## config.mk

```make
export PLATFORM = ihp-sg13g2
export DESIGN_NAME = ripple_count_monitor_flat
export DESIGN_NICKNAME = d
export VERILOG_FILES = /design/src/rtl/ripple_mon_pkg.sv /design/src/rtl/ripple_count_monitor_if.sv /design/src/rtl/ripple_sync_filter.sv /design/src/rtl/ripple_count_monitor.sv /design/src/flat_wrapper.sv
export SDC_FILE = /design/constraint.sdc
export NUM_CORES = 1
export LEC_CHECK = 0
export ABC_AREA = 0
export BUFFER_PORTS_ARGS = -buffer_cell sg13g2_buf_2
export CAP_MARGIN = 20
export CORE_MARGIN = 35
export CORE_UTILIZATION = 55
export DETAILED_ROUTE_END_ITERATION = 8
export PLACE_DENSITY = 0.8
export SLEW_MARGIN = 40
export SYNTH_ARGS = -nofsm -noshare
export SYNTH_HDL_FRONTEND = slang
export SYNTH_SLANG_ARGS = --single-unit
export TNS_END_PERCENT = 30
```

## constraint.sdc

```tcl
create_clock -name clk -period 1.5 [get_ports clk]
set_clock_uncertainty 0.1 [all_clocks]
set_input_delay 0.15 -clock clk [delete_from_list [all_inputs] [get_ports clk]]
set_output_delay 0.15 -clock clk [all_outputs]
set_load 0.005 [all_outputs]
```

## src/rtl/ripple_mon_pkg.sv

```systemverilog
// Shared types and helpers for the ripple-counter monitor.
// State encoding, default widths and the bit-order reversal used on the raw counter bus.
package ripple_mon_pkg;

  localparam int DEF_WIDTH     = 3;
  localparam int DEF_EXT_WIDTH = 8;

  typedef enum logic [1:0] {
    IDLE  = 2'd0,
    ARMED = 2'd1,
    TRACK = 2'd2
  } state_e;

  // Reverses the low w bits of v; bits at w and above come back as zero.
  function automatic logic [31:0] bit_rev(input logic [31:0] v, input int w);
    logic [31:0] r;
    r = '0;
    for (int i = 0; i < 32; i++) begin
      if (i < w) r[i] = v[w-1-i];
    end
    return r;
  endfunction

endpackage

```

## src/rtl/ripple_count_monitor_if.sv

```systemverilog
// Signal bundle between the ripple-counter monitor and its surroundings.
// master drives enable, raw count, compare value and clear; slave returns the clean view.
interface ripple_count_monitor_if
  import ripple_mon_pkg::*;
#(
  parameter int WIDTH     = DEF_WIDTH,
  parameter int EXT_WIDTH = DEF_EXT_WIDTH
);

  logic                 en;
  logic [WIDTH-1:0]     cnt_in;
  logic [WIDTH-1:0]     match_val;
  logic                 clr_wrap;
  logic [WIDTH-1:0]     count_sync;
  logic                 wrap_pulse;
  logic                 match_pulse;
  logic [EXT_WIDTH-1:0] wrap_count;
  logic                 wrap_ovf;
  logic                 err_skip;

  modport master (
    output en, cnt_in, match_val, clr_wrap,
    input  count_sync, wrap_pulse, match_pulse, wrap_count, wrap_ovf, err_skip
  );

  modport slave (
    input  en, cnt_in, match_val, clr_wrap,
    output count_sync, wrap_pulse, match_pulse, wrap_count, wrap_ovf, err_skip
  );

endinterface

```

## src/rtl/ripple_sync_filter.sv

```systemverilog
// Synchronises the rippling counter bus and accepts only values stable for two sampled cycles.
// Latency: 3 edges from a stable input to the accept strobe; no backpressure, free-running.
module ripple_sync_filter
  import ripple_mon_pkg::*;
#(
  parameter int WIDTH       = DEF_WIDTH,
  parameter int BIT_REVERSE = 1
) (
  input  logic             clk,
  input  logic             rst,
  input  logic [WIDTH-1:0] cnt_i,
  output logic             acc_vld_o,
  output logic [WIDTH-1:0] acc_dat_o
);

  logic [WIDTH-1:0] ord;
  logic [WIDTH-1:0] s1_q, s2_q, s3_q;
  logic [2:0]       fill_q;

  if (BIT_REVERSE != 0) begin : g_rev
    assign ord = WIDTH'(bit_rev(32'(cnt_i), WIDTH));
  end else begin : g_norev
    assign ord = cnt_i;
  end

  // fill_q keeps the reset-zero contents of s1..s3 from being taken as a real sample.
  always_ff @(posedge clk or negedge rst) begin
    if (!rst) begin
      s1_q   <= '0;
      s2_q   <= '0;
      s3_q   <= '0;
      fill_q <= '0;
    end else begin
      s1_q   <= ord;
      s2_q   <= s1_q;
      s3_q   <= s2_q;
      fill_q <= {fill_q[1:0], 1'b1};
    end
  end

  assign acc_vld_o = fill_q[2] && (s2_q == s3_q);
  assign acc_dat_o = s3_q;

endmodule

```

## src/rtl/ripple_count_monitor.sv

```systemverilog
// Clean synchronous view of a 3-bit ripple counter: filtered count, wrap/match pulses, wrap extension.
// Latency: 4 edges from a stable raw count to count_sync and pulses; no backpressure.
module ripple_count_monitor
  import ripple_mon_pkg::*;
#(
  parameter int WIDTH       = DEF_WIDTH,
  parameter int BIT_REVERSE = 1,
  parameter int EXT_WIDTH   = DEF_EXT_WIDTH
) (
  input  logic                   clk,
  input  logic                   rst,
  ripple_count_monitor_if.slave  bus
);

  logic                 acc_vld;
  logic [WIDTH-1:0]     acc_dat;
  logic [WIDTH-1:0]     delta;
  logic [EXT_WIDTH:0]   wc_inc;

  state_e               state_q, state_d;
  logic [WIDTH-1:0]     count_q, count_d;
  logic                 wrap_pulse_q, wrap_pulse_d;
  logic                 match_pulse_q, match_pulse_d;
  logic [EXT_WIDTH-1:0] wc_q, wc_d;
  logic                 ovf_q, ovf_d;
  logic                 err_q, err_d;

  ripple_sync_filter #(
    .WIDTH       (WIDTH),
    .BIT_REVERSE (BIT_REVERSE)
  ) u_filter (
    .clk       (clk),
    .rst       (rst),
    .cnt_i     (bus.cnt_in),
    .acc_vld_o (acc_vld),
    .acc_dat_o (acc_dat)
  );

  assign delta  = acc_dat - count_q;
  assign wc_inc = {1'b0, wc_q} + {{EXT_WIDTH{1'b0}}, 1'b1};

  always_comb begin
    state_d       = state_q;
    count_d       = count_q;
    wrap_pulse_d  = 1'b0;
    match_pulse_d = 1'b0;
    wc_d          = wc_q;
    ovf_d         = ovf_q;
    err_d         = err_q;
    case (state_q)
      IDLE: begin
        if (bus.en) state_d = ARMED;
      end
      ARMED: begin
        if (!bus.en) begin
          state_d = IDLE;
        end else if (acc_vld) begin
          count_d = acc_dat;
          state_d = TRACK;
        end
      end
      TRACK: begin
        if (!bus.en) begin
          state_d = IDLE;
        end else if (acc_vld && (acc_dat != count_q)) begin
          count_d = acc_dat;
          if (delta != WIDTH'(1)) err_d = 1'b1;
          if (acc_dat < count_q) begin
            wrap_pulse_d = 1'b1;
            wc_d         = wc_inc[EXT_WIDTH-1:0];
            if (wc_inc[EXT_WIDTH]) ovf_d = 1'b1;
          end
          if (acc_dat == bus.match_val) match_pulse_d = 1'b1;
        end
      end
      default: state_d = IDLE;
    endcase
    // Clear overrides any same-cycle increment or flag; wrap_pulse is left alone.
    if (bus.clr_wrap) begin
      wc_d  = '0;
      ovf_d = 1'b0;
      err_d = 1'b0;
    end
  end

  always_ff @(posedge clk or negedge rst) begin
    if (!rst) begin
      state_q       <= IDLE;
      count_q       <= '0;
      wrap_pulse_q  <= 1'b0;
      match_pulse_q <= 1'b0;
      wc_q          <= '0;
      ovf_q         <= 1'b0;
      err_q         <= 1'b0;
    end else begin
      state_q       <= state_d;
      count_q       <= count_d;
      wrap_pulse_q  <= wrap_pulse_d;
      match_pulse_q <= match_pulse_d;
      wc_q          <= wc_d;
      ovf_q         <= ovf_d;
      err_q         <= err_d;
    end
  end

  assign bus.count_sync  = count_q;
  assign bus.wrap_pulse  = wrap_pulse_q;
  assign bus.match_pulse = match_pulse_q;
  assign bus.wrap_count  = wc_q;
  assign bus.wrap_ovf    = ovf_q;
  assign bus.err_skip    = err_q;

endmodule

```

## src/flat_wrapper.sv

```systemverilog
// flat-port wrapper written by rule: the top's interface ports become plain ports
module ripple_count_monitor_flat import ripple_mon_pkg::*;
#(
  parameter int WIDTH       = DEF_WIDTH,
  parameter int BIT_REVERSE = 1,
  parameter int EXT_WIDTH   = DEF_EXT_WIDTH
)
  (clk, rst, bus_en, bus_cnt_in, bus_match_val, bus_clr_wrap, bus_count_sync, bus_wrap_pulse, bus_match_pulse, bus_wrap_count, bus_wrap_ovf, bus_err_skip);
  ripple_count_monitor_if #(.WIDTH(WIDTH), .EXT_WIDTH(EXT_WIDTH)) bus_i ();
  input  logic clk;
  input  logic rst;
  input wire logic [$bits(bus_i.en)-1:0] bus_en;
  input wire logic [$bits(bus_i.cnt_in)-1:0] bus_cnt_in;
  input wire logic [$bits(bus_i.match_val)-1:0] bus_match_val;
  input wire logic [$bits(bus_i.clr_wrap)-1:0] bus_clr_wrap;
  output wire logic [$bits(bus_i.count_sync)-1:0] bus_count_sync;
  output wire logic [$bits(bus_i.wrap_pulse)-1:0] bus_wrap_pulse;
  output wire logic [$bits(bus_i.match_pulse)-1:0] bus_match_pulse;
  output wire logic [$bits(bus_i.wrap_count)-1:0] bus_wrap_count;
  output wire logic [$bits(bus_i.wrap_ovf)-1:0] bus_wrap_ovf;
  output wire logic [$bits(bus_i.err_skip)-1:0] bus_err_skip;
  assign bus_i.en = bus_en;
  assign bus_i.cnt_in = bus_cnt_in;
  assign bus_i.match_val = bus_match_val;
  assign bus_i.clr_wrap = bus_clr_wrap;
  assign bus_count_sync = bus_i.count_sync;
  assign bus_wrap_pulse = bus_i.wrap_pulse;
  assign bus_match_pulse = bus_i.match_pulse;
  assign bus_wrap_count = bus_i.wrap_count;
  assign bus_wrap_ovf = bus_i.wrap_ovf;
  assign bus_err_skip = bus_i.err_skip;
  ripple_count_monitor #(.WIDTH(WIDTH), .BIT_REVERSE(BIT_REVERSE), .EXT_WIDTH(EXT_WIDTH)) u_core (.clk(clk), .rst(rst), .bus(bus_i));
endmodule
```

== Yosys cells after proc, flatten, opt, wreduce, memory -nomap -nowiden ==
Cells that the tools add are included.

* Equality and inequality tests: 13
* Reductions and logical operators: 15
* Order comparisons: 1
* Muxes and demuxes: 34
* Add/sub/neg operators: 2

{| class="wikitable"
|+ Operator list
! operator !! count
|-
| 8-bit 2-to-1 mux || 5
|-
| 1-bit 2-to-1 mux || 19
|-
| 2-bit nonzero test || 7
|-
| 3-bit 2-to-1 mux || 4
|-
| 5-bit AND reduction || 2
|-
| 8-bit by 1-bit adder with 9-bit output, second input constant || 1
|-
| 2-bit 2-to-1 mux || 4
|-
| 2-bit != test, second input constant || 4
|-
| 4-bit AND reduction || 2
|-
| 3-bit == test || 2
|-
| 2-bit one-hot mux with 3 select lines || 1
|-
| 3-bit one-hot mux with 2 select lines || 1
|-
| 2-bit by 1-bit != test with 1-bit output, second input constant || 2
|-
| 3-bit < comparator || 1
|-
| 3-bit by 1-bit != test with 1-bit output, second input constant || 1
|-
| 3-bit by 2-bit != test with 1-bit output, second input constant || 1
|-
| 3-bit != test || 1
|-
| 3-bit AND reduction || 1
|-
| 3-bit subtractor || 1
|-
| 2-bit by 1-bit == test with 1-bit output, second input constant || 1
|-
| 2-bit == test, second input constant || 1
|-
| 1-bit logical AND || 2
|-
| 2-bit zero test || 1
|}

* Logic and storage cells: 76
* Input port bits: 10
* Flip-flop bits (word level): 29

== Longest topological paths before layout ==
Gate-level depths: netlist of run 1.

* Depth after elaboration: 7
* Mapped depth: 7
* Depth with buffers taken out: 5

== Hierarchy ==
A second synthesis of run 1 with hierarchy kept.

* Cell total of the unflattened synthesis: 122
* Area, all modules: 2425.9 um2

{| class="wikitable"
|+ By module, submodules not included
! module !! cells each !! instances !! area an instance (um2)
|-
| ripple_count_monitor || 105 || 1 || 1772.7
|-
| ripple_sync_filter || 17 || 1 || 653.2
|}

== Least setup slack after synthesis of run 1 ==
No wires, ideal clock.

* Path kind: reg2reg
* From: register u_core.u_filter.s3_q[0] (netlist: u_core.u_filter.acc_dat_o[0])
* To: register u_core.wc_q[2] (netlist: u_core.bus.wrap_count[2])
* Clock period less this slack: 1.318 ns
* Arrival time: 1.097 ns
* Setup slack: 0.182 ns
* Data required time: 1.278 ns
* Stages on the path, launching flop included: 7
* Cells stage by stage: dfrbpq_1 xor2_1 or4_1 nand3b_1 buf_4 nor4_2 mux2_1

* Cells in the longest elaborated chain, start to end: 5
* Elaborated cells on any way between the ends: 8
* Those cells by class: order compare (1); eq/ne (2); reduce/logical (5)

{| class="wikitable"
|+ Ends and longest elaborated chain
! what !! line !! text
|-
| start, declared || ripple_sync_filter.sv:17 || <nowiki>logic [WIDTH-1:0] s1_q, s2_q, s3_q;</nowiki>
|-
| start signal, assigned || ripple_sync_filter.sv:36 || <nowiki>s3_q <= s2_q;</nowiki>
|-
| branches (longest 4 deep; another with 3-bit < comparator) || -- ||
|-
| 4-bit AND reduction (no source line) (*) || -- ||
|-
| end signal, assigned || ripple_count_monitor.sv:100 || <nowiki>wc_q <= wc_d;</nowiki>
|-
| end, declared || ripple_count_monitor.sv:24 || <nowiki>logic [EXT_WIDTH-1:0] wc_q, wc_d;</nowiki>
|}

Every way passes the cells marked *.
A chain may end at the register's enable or synchronous reset.

== Worst setup path in the final report of run 1 ==
* From: register u_core.u_filter.s3_q[2] (netlist: u_core.u_filter.acc_dat_o[2])
* To: register u_core.wc_q[4] (netlist: u_core.bus.wrap_count[4])

Same word-level chain as after synthesis.

==> results.json, run 1 <==
{
  "rrSetupSlack_ps": 60,
  "netlist.top_cell.by_area": "dfrbpq_1",
  "io_buffers": 24,
  "cp.required_ps": 1510,
  "synthTopCellsByArea": "dfrbpq_1 (58%), mux2_1 (6.6%), nor2b_1 (4.4%), xor2_1 (4.1%), nor2_1 (2.9%)",
  "rows": 16,
  "crit_path_end": "u_core.bus.wrap_count[4]$_DFFE_PN0P_",
  "reg2reg_depth": 6,
  "cts_max_level": 3,
  "overflow": 0,
  "wl_um": 4320,
  "drive_gt1_frac": 0.241,
  "p_leak_nw": 88.7,
  "netlist_instances": 124,
  "clk_pin_slew_worst_paths_ps": 50,
  "yosysTopAreaCellShare": 0.576,
  "clock-sinks": 29,
  "clk_path_buf_depth": 2,
  "period_minus_slack_ps": 1440,
  "syn_avg_cell_area_um2": 19.9,
  "dp_hpwl_um": 3330,
  "fmaxAchievable_mhz": 696,
  "r2r_start": "u_core.u_filter.acc_dat_o[2]$_DFF_PN0_",
  "core_mm2": 0.00404,
  "max_slew_margin": 0.874,
  "drv_fanout": 0,
  "synth_nets": 134,
  "stdcell_count": 170,
  "ant_nets": 0,
  "num_io_pins": 25,
  "rsz0062_at_grt": "no",
  "fp.dieW_um": 137,
  "placedCellCount": 154,
  "drt_iter0_markers": 39,
  "vdd_drop_max_v": 0.00279,
  "ys_types": 29,
  "ys_warn_count": 1,
  "grt_pass1_vias": 1007,
  "grt_pass1_wl_um": 6490,
  "outcome": "finished, final reports clean",
  "well_tap_count": 0,
  "drv_cap": 0,
  "whs_ps": 26.0,
  "syn_area_mm2": 0.00247,
  "die_area_mm2": 0.0188,
  "ys_seq_area_frac": 0.576,
  "area_growth_pct": 16.5,
  "hold_viol": 0,
  "antenna_cells": 0,
  "maxSlewViolCount": 0,
  "tightestPinTransition_ps": 317,
  "hold_class": "primary input to flip-flop",
  "antenna_found_initial": 0,
  "gp_congestion": 0.507,
  "insertion_delay_ps": 220,
  "synthTopCellsByCount": "dfrbpq_1 (29), nor2b_1 (12), nor2_1 (10)",
  "via_per_inst": 5.96,
  "drc_errors": 0,
  "grt_max_degree": 9,
  "crit_type": "flip-flop to flip-flop",
  "power.density_mw_per_mm2": 541,
  "r2r_end": "u_core.bus.wrap_count[4]$_DFFE_PN0P_",
  "cts_tree": "done",
  "die-height_um": 137,
  "synth.most_common_cell": "dfrbpq_1",
  "synth-seq-cells": 29,
  "path_max_fanout": 8,
  "wl_per_cell_um": 25.4,
  "first_pass_iters": 4,
  "end_kind": "flip-flop",
  "setup_violations": 0,
  "start_kind": "flip-flop",
  "clock-root-buffer": "buf_2",
  "cts_buffers": 9,
  "critPathLaunch": "u_core.u_filter.acc_dat_o[2]$_DFF_PN0_",
  "synth_ff_type": "dfrbpq_1",
  "post-route-period-util": 0.959,
  "cp.arrival_ps": 1450,
  "start_util": 0.612,
  "nNetsFinal": 179,
  "grt_use_total": 0.0308,
  "vias": 1013,
  "num-fill-cells": 181,
  "tns_ps": 0
}
## worst min-delay path by stage
| stage | depth (start not counted) | to | slack, ps | startpoint |
|---|---|---|---|---|
| finish | 3 | u_core.bus.match_pulse$_DFF_PN0_ | 30 | bus_match_val[2] |
| CTS | 3 | u_core.bus.match_pulse$_DFF_PN0_ | 20 | bus_match_val[2] |
| detailed placement | 0 | u_core.u_filter.s2_q[1]$_DFF_PN0_ | 80 | u_core.u_filter.s1_q[1]$_DFF_PN0_ |
| global placement | 0 | u_core.u_filter.s2_q[0]$_DFF_PN0_ | 80 | u_core.u_filter.s1_q[0]$_DFF_PN0_ |
| floorplan | 0 | u_core.u_filter.s1_q[0]$_DFF_PN0_ | 80 | bus_cnt_in[2] |
| global route | 3 | u_core.bus.match_pulse$_DFF_PN0_ | 10 | bus_match_val[2] |
## worst max-delay path, cell delays in order, from the launching register on
cell and delay, ps:
dfrbpq_2 230, xor2_1 130, or4_1 240, nand3b_1 110
buf_2 150, nor4_2 170, mux2_1 190
## cells in the final DEF, fill, tap and decap left out, types with 4 or more instances in the layout
cell,synthesis,routed
mux2_1,9,9
nand2_1,4,4
nor2_1,10,10
nor3_1,5,5
dfrbpq_1,29,28
o21ai_1,4,4
nor2b_1,12,11
xor2_1,7,7
a21oi_1,5,5
dlygate4sd3_1,0,4
buf_2,1,34
inv_1,9,12
buf_1,1,9
## flip-flops by register name, indices dropped and copies added (netlist names)
register,flops
u_core.bus.count_sync,3
u_core.bus.err_skip,1
u_core.bus.match_pulse,1
u_core.bus.wrap_count,8
u_core.bus.wrap_ovf,1
u_core.bus.wrap_pulse,1
u_core.state_q,2
u_core.u_filter.acc_dat_o,3
u_core.u_filter.fill_q,3
u_core.u_filter.s1_q,3
u_core.u_filter.s2_q,3
## logic make-up (layout without fill, tap and decap cells)
family / Yosys count / in the layout / share of synthesized area
and+or+nand+nor: 52 / 52 / 0.217
DFF: 29 / 29 / 0.576
buffers and inverters: 13 / 59 / 0.0419
AOI/OAI and AO/OA: 11 / 11 / 0.0434
xor gates and xnor gates: 9 / 9 / 0.0529
muxes: 9 / 9 / 0.0662
other: 1 / 1 / 0.00294
## report_power, final
| group | total, W | internal, W | switching [W] |
|---|---|---|---|
| clock | 0.000293 | 0.000123 | 0.000169 |
| sequential | 0.00111 | 0.00108 | 0.0000281 |
| combinational | 0.000155 | 0.0000744 | 0.0000806 |
## metrics by stage
stage | setup WS (ps) | util | cell area (um2) | total power, W
2_1_floorplan | 182 | - | 2470 | 0.00121
3_3_place_gp | 118 | 0.670 | 2710 | 0.00126
3_5_place_dp | 65.2 | 0.670 | 2710 | 0.00126
4_1_cts | 31.2 | 0.711 | 2870 | 0.00156
5_1_grt | 4.08 | 0.712 | 2870 | 0.00161
6_report | 62.2 | 0.712 | 2870 | 0.00155
## area by class of cell
| type | count | area, um2 | share of cell area |
|---|---|---|---|
| clock buffers | 9 | 81.6 | 0.0284 |
| repair buffers | 38 | 357 | 0.124 |
| clock inverters | 3 | 16.3 | 0.00568 |
| tie cells | 1 | 7.26 | 0.00253 |
| multi-input cells | 81 | 940 | 0.327 |
| flip-flops and latches | 29 | 1420 | 0.495 |
| inverters | 9 | 49.0 | 0.0170 |
## what timing repair did
item,4_1_cts,5_1_grt
hold buffers,4,0
endpoints found under the setup margin,0,6
setup buffers,0,0
endpoints found under the hold margin,5,0
gates resized for setup,0,2
## per-layer routing
layer	share of wire	GRT usage	vias up	wire length [um]
Metal1	-	-	534	-
Metal2	0.54	0.0755	470	2350
Metal3	0.45	0.0502	9	1930
Metal4	0.0067	0	0	29
Metal5	0	0	-	0
Note: power is estimated with default switching activity, not from simulation.
==> run 2, diff against run 1 <==
--- a/config.mk
+++ b/config.mk
@@ -11,9 +11,10 @@
 export CORE_MARGIN = 35
 export CORE_UTILIZATION = 55
 export DETAILED_ROUTE_END_ITERATION = 8
-export PLACE_DENSITY = 0.8
+export PLACE_DENSITY = 0.81
 export SLEW_MARGIN = 40
 export SYNTH_ARGS = -nofsm -noshare
 export SYNTH_HDL_FRONTEND = slang
+export SYNTH_HIERARCHICAL = 1
 export SYNTH_SLANG_ARGS = --single-unit
 export TNS_END_PERCENT = 30
==> run 2 against run 1 <==
Synthesized area decreased by 1.7%. Worst hold slack got worse by 1.0 ps. Register-to-register slack improved by 20 ps.
==> results.json, run 2 <==
{
  "cp_top_family": "simple AND/OR/NAND/NOR gates",
  "start_util": 0.606,
  "ys_warn_count": 5,
  "grt_pass1_vias": 1041,
  "worst_path_most_repeated_cell": "buf_1",
  "power.density_mw_per_mm2": 537,
  "rows": 16,
  "path_cells": "buf_1 -> nand2b_2 -> a221oi_1 -> nor3_2 -> buf_1 -> or3_2 -> a21oi_1",
  "wl_per_cell_um": 24.4,
  "area_growth_pct": 20.6,
  "clk_pin_slew_worst_paths_ps": 50,
  "tightestPinTransition_ps": 214,
  "grt_use_total": 0.0333,
  "wl_um": 4340,
  "rsz0062_at_grt": "no",
  "vdd_drop_max_v": 0.00600,
  "stdcell_count": 178,
  "tns_ps": 0,
  "via_per_inst": 5.79,
  "yosysTopAreaCellShare": 0.586,
  "num-fill-cells": 157,
  "post-route-period-util": 0.943,
  "max_slew_margin": 0.915,
  "finalInstanceArea_mm2": 0.00293,
  "final_cell_mix": "buf_2 (37), dfrbpq_1 (29), buf_1 (13), inv_1 (9), nor2_1 (9)",
  "num_io_pins": 25,
  "well_tap_count": 0,
  "cts_max_level": 3,
  "worst_path_largest_cell_delay_ps": 210,
  "cts_tree": "done",
  "drive_gt1_frac": 0.258,
  "hold_viol": 0,
  "antenna_found_initial": 0,
  "setup_violations": 0,
  "synth-seq-cells": 29,
  "syn_area_mm2": 0.00243,
  "fmaxAchievable_mhz": 707,
  "multi_input_comb_area_um2": 922,
  "period_minus_slack_ps": 1410,
  "cp.arrival_ps": 1410,
  "drc_errors": 0,
  "synthTopCellsByCount": "dfrbpq_1 (29), nor2_1 (11), mux2_1 (8)",
  "syn_avg_cell_area_um2": 19.9,
  "synth_ff_type": "dfrbpq_1",
  "gp_congestion": 0.512,
  "drv_fanout": 0,
  "crit_type": "flip-flop to flip-flop",
  "die-height_um": 136,
  "synth_nets": 132,
  "drt_iter0_markers": 60,
  "p_leak_nw": 88.8,
  "insertion_delay_ps": 230,
  "slowest_stage": "a221oi_1",
  "netlist.top_cell.by_area": "dfrbpq_1",
  "maxSlewViolCount": 0,
  "die_area_mm2": 0.0186,
  "cts_buffers": 9,
  "dp_hpwl_um": 3380,
  "ys_seq_area_frac": 0.586,
  "placed_area_mm2": 0.00269,
  "fp.dieW_um": 136,
  "clock-root-buffer": "buf_2",
  "clk_path_buf_depth": 2,
  "nNetsFinal": 187,
  "cp.required_ps": 1500,
  "layout_commonest_cell": "buf_2",
  "largest_reg_flops": 8,
  "overflow": 0,
  "placedCellCount": 157,
  "cp_num_buf_inv": 2,
  "io_buffers": 24,
  "hold_class": "primary input to flip-flop",
  "grt_max_degree": 9,
  "drv_cap": 0,
  "regArea_mm2": 0.00142,
  "synth.most_common_cell": "dfrbpq_1",
  "synthTopCellsByArea": "dfrbpq_1 (59%), mux2_1 (6.0%), nor2_1 (3.3%), xnor2_1 (3.0%), o21ai_1 (2.6%)",
  "grt_pass1_wl_um": 6510,
  "netlist_instances": 122,
  "clock-sinks": 29,
  "end_kind": "flip-flop",
  "ant_nets": 0,
  "core_mm2": 0.00401,
  "start_kind": "flip-flop",
  "path_max_fanout": 7,
  "antenna_cells": 0,
  "outcome": "finished, final reports clean",
  "vias": 1031,
  "ys_types": 31,
  "first_pass_iters": 4
}
run 2: cell count changes after synthesis, moves of 2 or more:
cell	before	now
nor4_2	3	0
o21ai_1	4	7
nand4_1	3	5
and2_1	0	2
inv_1	9	6
nor2b_1	12	6
or3_1	3	1
nand2b_1	2	6
xor2_1	7	3
xnor2_1	2	5
run 2: final timing paths:
| check | from | cells after the start | endpoint | slack [ps] |
|---|---|---|---|---|
| max in group asynchronous | rst | 3 | u_core/bus.err_skip$_DFFE_PN0P_ | 850 |
| min reg2reg | u_core/u_filter/s1_q[0]$_DFF_PN0_ | 0 | u_core/u_filter/s2_q[0]$_DFF_PN0_ | 90 |
| min | bus_match_val[0] | 3 | u_core/bus.match_pulse$_DFF_PN0_ | 20 |
| min in group asynchronous | rst | 1 | u_core/bus.wrap_count[7]$_DFFE_PN0P_ | 50 |
| max reg2reg | u_core/u_filter/acc_dat_o[0]$_DFF_PN0_ | 7 | u_core/bus.wrap_count[0]$_DFFE_PN0P_ | 90 |
| max | u_core/u_filter/acc_dat_o[0]$_DFF_PN0_ | 7 | u_core/bus.wrap_count[0]$_DFFE_PN0P_ | 90 |
run 2: worst min-delay path, cell delays in order:
cell and delay, ps:
buf_2 60, xor2_1 70, nor4_1 40
run 2: per-stage QoR:
step	worst slack [ps]	power (W)	util	hold WS (ps)
after floorplan	37.0	0.00121	-	82.2
after global placement	75.9	0.00127	0.671	84.2
after detailed placement	30.8	0.00127	0.671	84.2
after CTS	27.2	0.00158	0.716	14.1
after global routing	20.5	0.00163	0.731	3.67
final	86.1	0.00157	0.731	25.0
run 2: cell families (layout without fill, tap and decap cells):
family	Yosys count	after routing	share of synthesized area
XOR/XNOR	8	8	0.0479
multiplexers	8	8	0.0598
flip-flops	29	29	0.586
AO/OA/AOI/OAI	13	13	0.0524
AND/OR/NAND/NOR	54	54	0.213
buffers and inverters	9	65	0.0381
other	1	1	0.00299
run 2: cell type report:
type	instances	share of cell area
clock buffers	9	0.0279
clock inverters	3	0.00558
inverters	6	0.0112
multi-input cells	83	0.315
flip-flops and latches	29	0.485
tie cells	1	0.00248
repair buffers	47	0.153
run 2: timing repair:
item | 4_1_cts | 5_1_grt
endpoints found under the setup margin | 0 | 12
gates resized for setup | 0 | 6
setup buffers | 0 | 3
hold buffers | 5 | 1
hold endpoints to repair | 6 | 1
run 2: layer usage:
metal | vias to the layer above | track usage | wire, um | share of wire
Metal1 | 548 | - | - | -
Metal4 | 0 | 0 | 65 | 0.015
Metal3 | 22 | 0.0543 | 1950 | 0.45
Metal2 | 461 | 0.0816 | 2330 | 0.54
Metal5 | - | 0 | 0 | 0
run 2: where the power goes:
group	switching [W]	internal (W)	total, W
clock network	0.000174	0.000123	0.000298
registers	0.0000241	0.00108	0.00110
logic	0.0000872	0.0000856	0.000173
==> run 3, diff against run 2 <==
--- a/config.mk
+++ b/config.mk
@@ -8,10 +8,12 @@
 export ABC_AREA = 0
 export BUFFER_PORTS_ARGS = -buffer_cell sg13g2_buf_2
 export CAP_MARGIN = 20
+export CELL_PAD_IN_SITES_DETAIL_PLACEMENT = 0
+export CELL_PAD_IN_SITES_GLOBAL_PLACEMENT = 1
 export CORE_MARGIN = 35
-export CORE_UTILIZATION = 55
+export CORE_UTILIZATION = 45
 export DETAILED_ROUTE_END_ITERATION = 8
-export PLACE_DENSITY = 0.81
+export PLACE_DENSITY_LB_ADDON = 0.1
 export SLEW_MARGIN = 40
 export SYNTH_ARGS = -nofsm -noshare
 export SYNTH_HDL_FRONTEND = slang
==> run 3 against run 2 <==
Worst hold slack improved by 11 ps. Global-route usage fell by 0.34 points. Worst setup slack gained 14 ps. Largest power group unchanged.
==> results.json, run 3 (synthesized netlist as in run 2, its figures left out) <==
{
  "r2r_start": "u_core/u_filter/acc_dat_o[0]$_DFF_PN0_",
  "wl_um": 4360,
  "gp_congestion": 0.494,
  "fin_ws_ps": 101,
  "insertion_delay_ps": 220,
  "outcome": "finished, final reports clean",
  "core_mm2": 0.00496,
  "antenna_cells": 0,
  "rows": 18,
  "fmaxAchievable_mhz": 715,
  "nNetsFinal": 187,
  "period_minus_slack_ps": 1400,
  "hold_viol": 0,
  "power.density_mw_per_mm2": 571,
  "grt_max_degree": 9,
  "dp_hpwl_um": 3230,
  "start_util": 0.489,
  "drt_iter0_markers": 32,
  "cts_tree": "done",
  "r2r_end": "u_core/bus.wrap_count[2]$_DFFE_PN0P_",
  "place_ws_ps": 92.3,
  "grt_use_total": 0.0299,
  "cp.required_ps": 1500,
  "hold_depth": 3,
  "clock-sinks": 29,
  "p_leak_nw": 141,
  "hold_class": "primary input to flip-flop",
  "drv_cap": 0,
  "min_to": "u_core/bus.match_pulse$_DFF_PN0_",
  "layout_commonest_cell": "dfrbpq_1",
  "path_max_fanout": 8,
  "wl_per_cell_um": 24.5,
  "setup_violations": 0,
  "die_area_mm2": 0.0206,
  "max_slew_margin": 0.907,
  "well_tap_count": 0,
  "drive_gt1_frac": 0.230,
  "wl_metal4_um": 28,
  "drv_fanout": 0,
  "vdd_drop_max_v": 0.0116,
  "fp.dieW_um": 143,
  "clock-root-buffer": "buf_4",
  "ant_nets": 0,
  "post-route-period-util": 0.933,
  "overflow": 0,
  "die-height_um": 143,
  "tightestPinTransition_ps": 234,
  "antenna_found_initial": 0,
  "clk_pin_slew_worst_paths_ps": 40,
  "area_growth_pct": 21.7,
  "tns_ps": 0,
  "drc_errors": 0,
  "cp.arrival_ps": 1400,
  "rrSetupSlack_ps": 100,
  "io_buffers": 24,
  "num_io_pins": 25,
  "crit_type": "flip-flop to flip-flop",
  "first_pass_iters": 4,
  "grt_pass1_wl_um": 6570,
  "maxSlewViolCount": 0,
  "wl_metal2_um": 2410,
  "final_cell_mix": "dfrbpq_1 (29), buf_2 (25), buf_1 (17)",
  "rsz0062_at_grt": "no",
  "cts_max_level": 3,
  "grt_pass1_vias": 1072,
  "cts_buffers": 9,
  "start_kind": "flip-flop",
  "clk_path_buf_depth": 2,
  "largest_reg_flops": 8,
  "end_kind": "flip-flop",
  "hold_path_startpoint": "bus_match_val[0]",
  "vias": 1025,
  "metal3_length_um": 1920,
  "via_per_inst": 5.76,
  "reg2reg_depth": 8
}
[run 3: per-stage QoR]
stage | total power (W) | std cells | hold slack (ps) | utilization | cell area, um2
after floorplan | 0.00121 | 122 | 82.2 | - | 2430
after global placement | 0.00128 | 159 | 84.5 | 0.544 | 2700
after detailed placement | 0.00128 | 159 | 84.8 | 0.544 | 2700
after CTS | 0.00169 | 176 | 29.4 | 0.590 | 2930
after global routing | 0.00175 | 178 | 39.9 | 0.595 | 2950
final | 0.00168 | 178 | 35.9 | 0.595 | 2950
[run 3: power breakdown]
part / switching, W / internal [W] / total (W)
Clock: 0.000182 / 0.000225 / 0.000406
Combinational: 0.0000868 / 0.0000848 / 0.000172
Sequential: 0.0000253 / 0.00108 / 0.00111
[run 3: area by class of cell]
| type | instances | area [um2] |
|---|---|---|
| Fill cell | 270 | 2010 |
| Sequential cell | 29 | 1420 |
| Multi-Input combinational cell | 83 | 913 |
| Timing Repair Buffer | 47 | 432 |
| Clock buffer | 9 | 131 |
| Inverter | 6 | 32.7 |
| Clock inverter | 3 | 16.3 |
| Tie cell | 1 | 7.26 |
[run 3: how the worst max path moves through the flow]
stage | cells past startpoint | start | to
floorplan | 7 | u_core/u_filter/acc_dat_o[2]$_DFF_PN0_ | u_core/bus.wrap_count[3]$_DFFE_PN0P_
global placement | 8 | u_core/u_filter/acc_dat_o[1]$_DFF_PN0_ | u_core/bus.wrap_count[7]$_DFFE_PN0P_
detailed placement | 8 | u_core/u_filter/acc_dat_o[0]$_DFF_PN0_ | u_core/bus.wrap_count[7]$_DFFE_PN0P_
CTS | 8 | u_core/u_filter/acc_dat_o[0]$_DFF_PN0_ | u_core/bus.wrap_count[7]$_DFFE_PN0P_
global route | 6 | u_core/bus.count_sync[2]$_DFFE_PN0P_ | u_core/bus.count_sync[1]$_DFFE_PN0P_
finish | 8 | u_core/u_filter/acc_dat_o[0]$_DFF_PN0_ | u_core/bus.wrap_count[2]$_DFFE_PN0P_
[run 3: per-layer routing]
| layer | track usage | vias up | part of all wire |
|---|---|---|---|
| Metal1 | - | 549 | - |
| Metal2 | 0.0698 | 470 | 0.55 |
| Metal3 | 0.0516 | 6 | 0.44 |
| Metal4 | 0 | 0 | 0.0064 |
| Metal5 | 0 | - | 0 |
[run 3: critical path: stages (launching register included)]
cell	delay, ps
dfrbpq_1	210
xnor2_1	100
and4_1	200
nand2_1	70
nor2_2	70
nand2_2	120
buf_1	100
nor3_1	120
mux2_1	190
[run 3: timing repair]
item / CTS / global route
hold buffers: 5 / 0
endpoints found under the hold margin: 5 / 0
setup buffers: 0 / 2
setup endpoints to repair: 0 / 8
gates resized for setup: 0 / 3
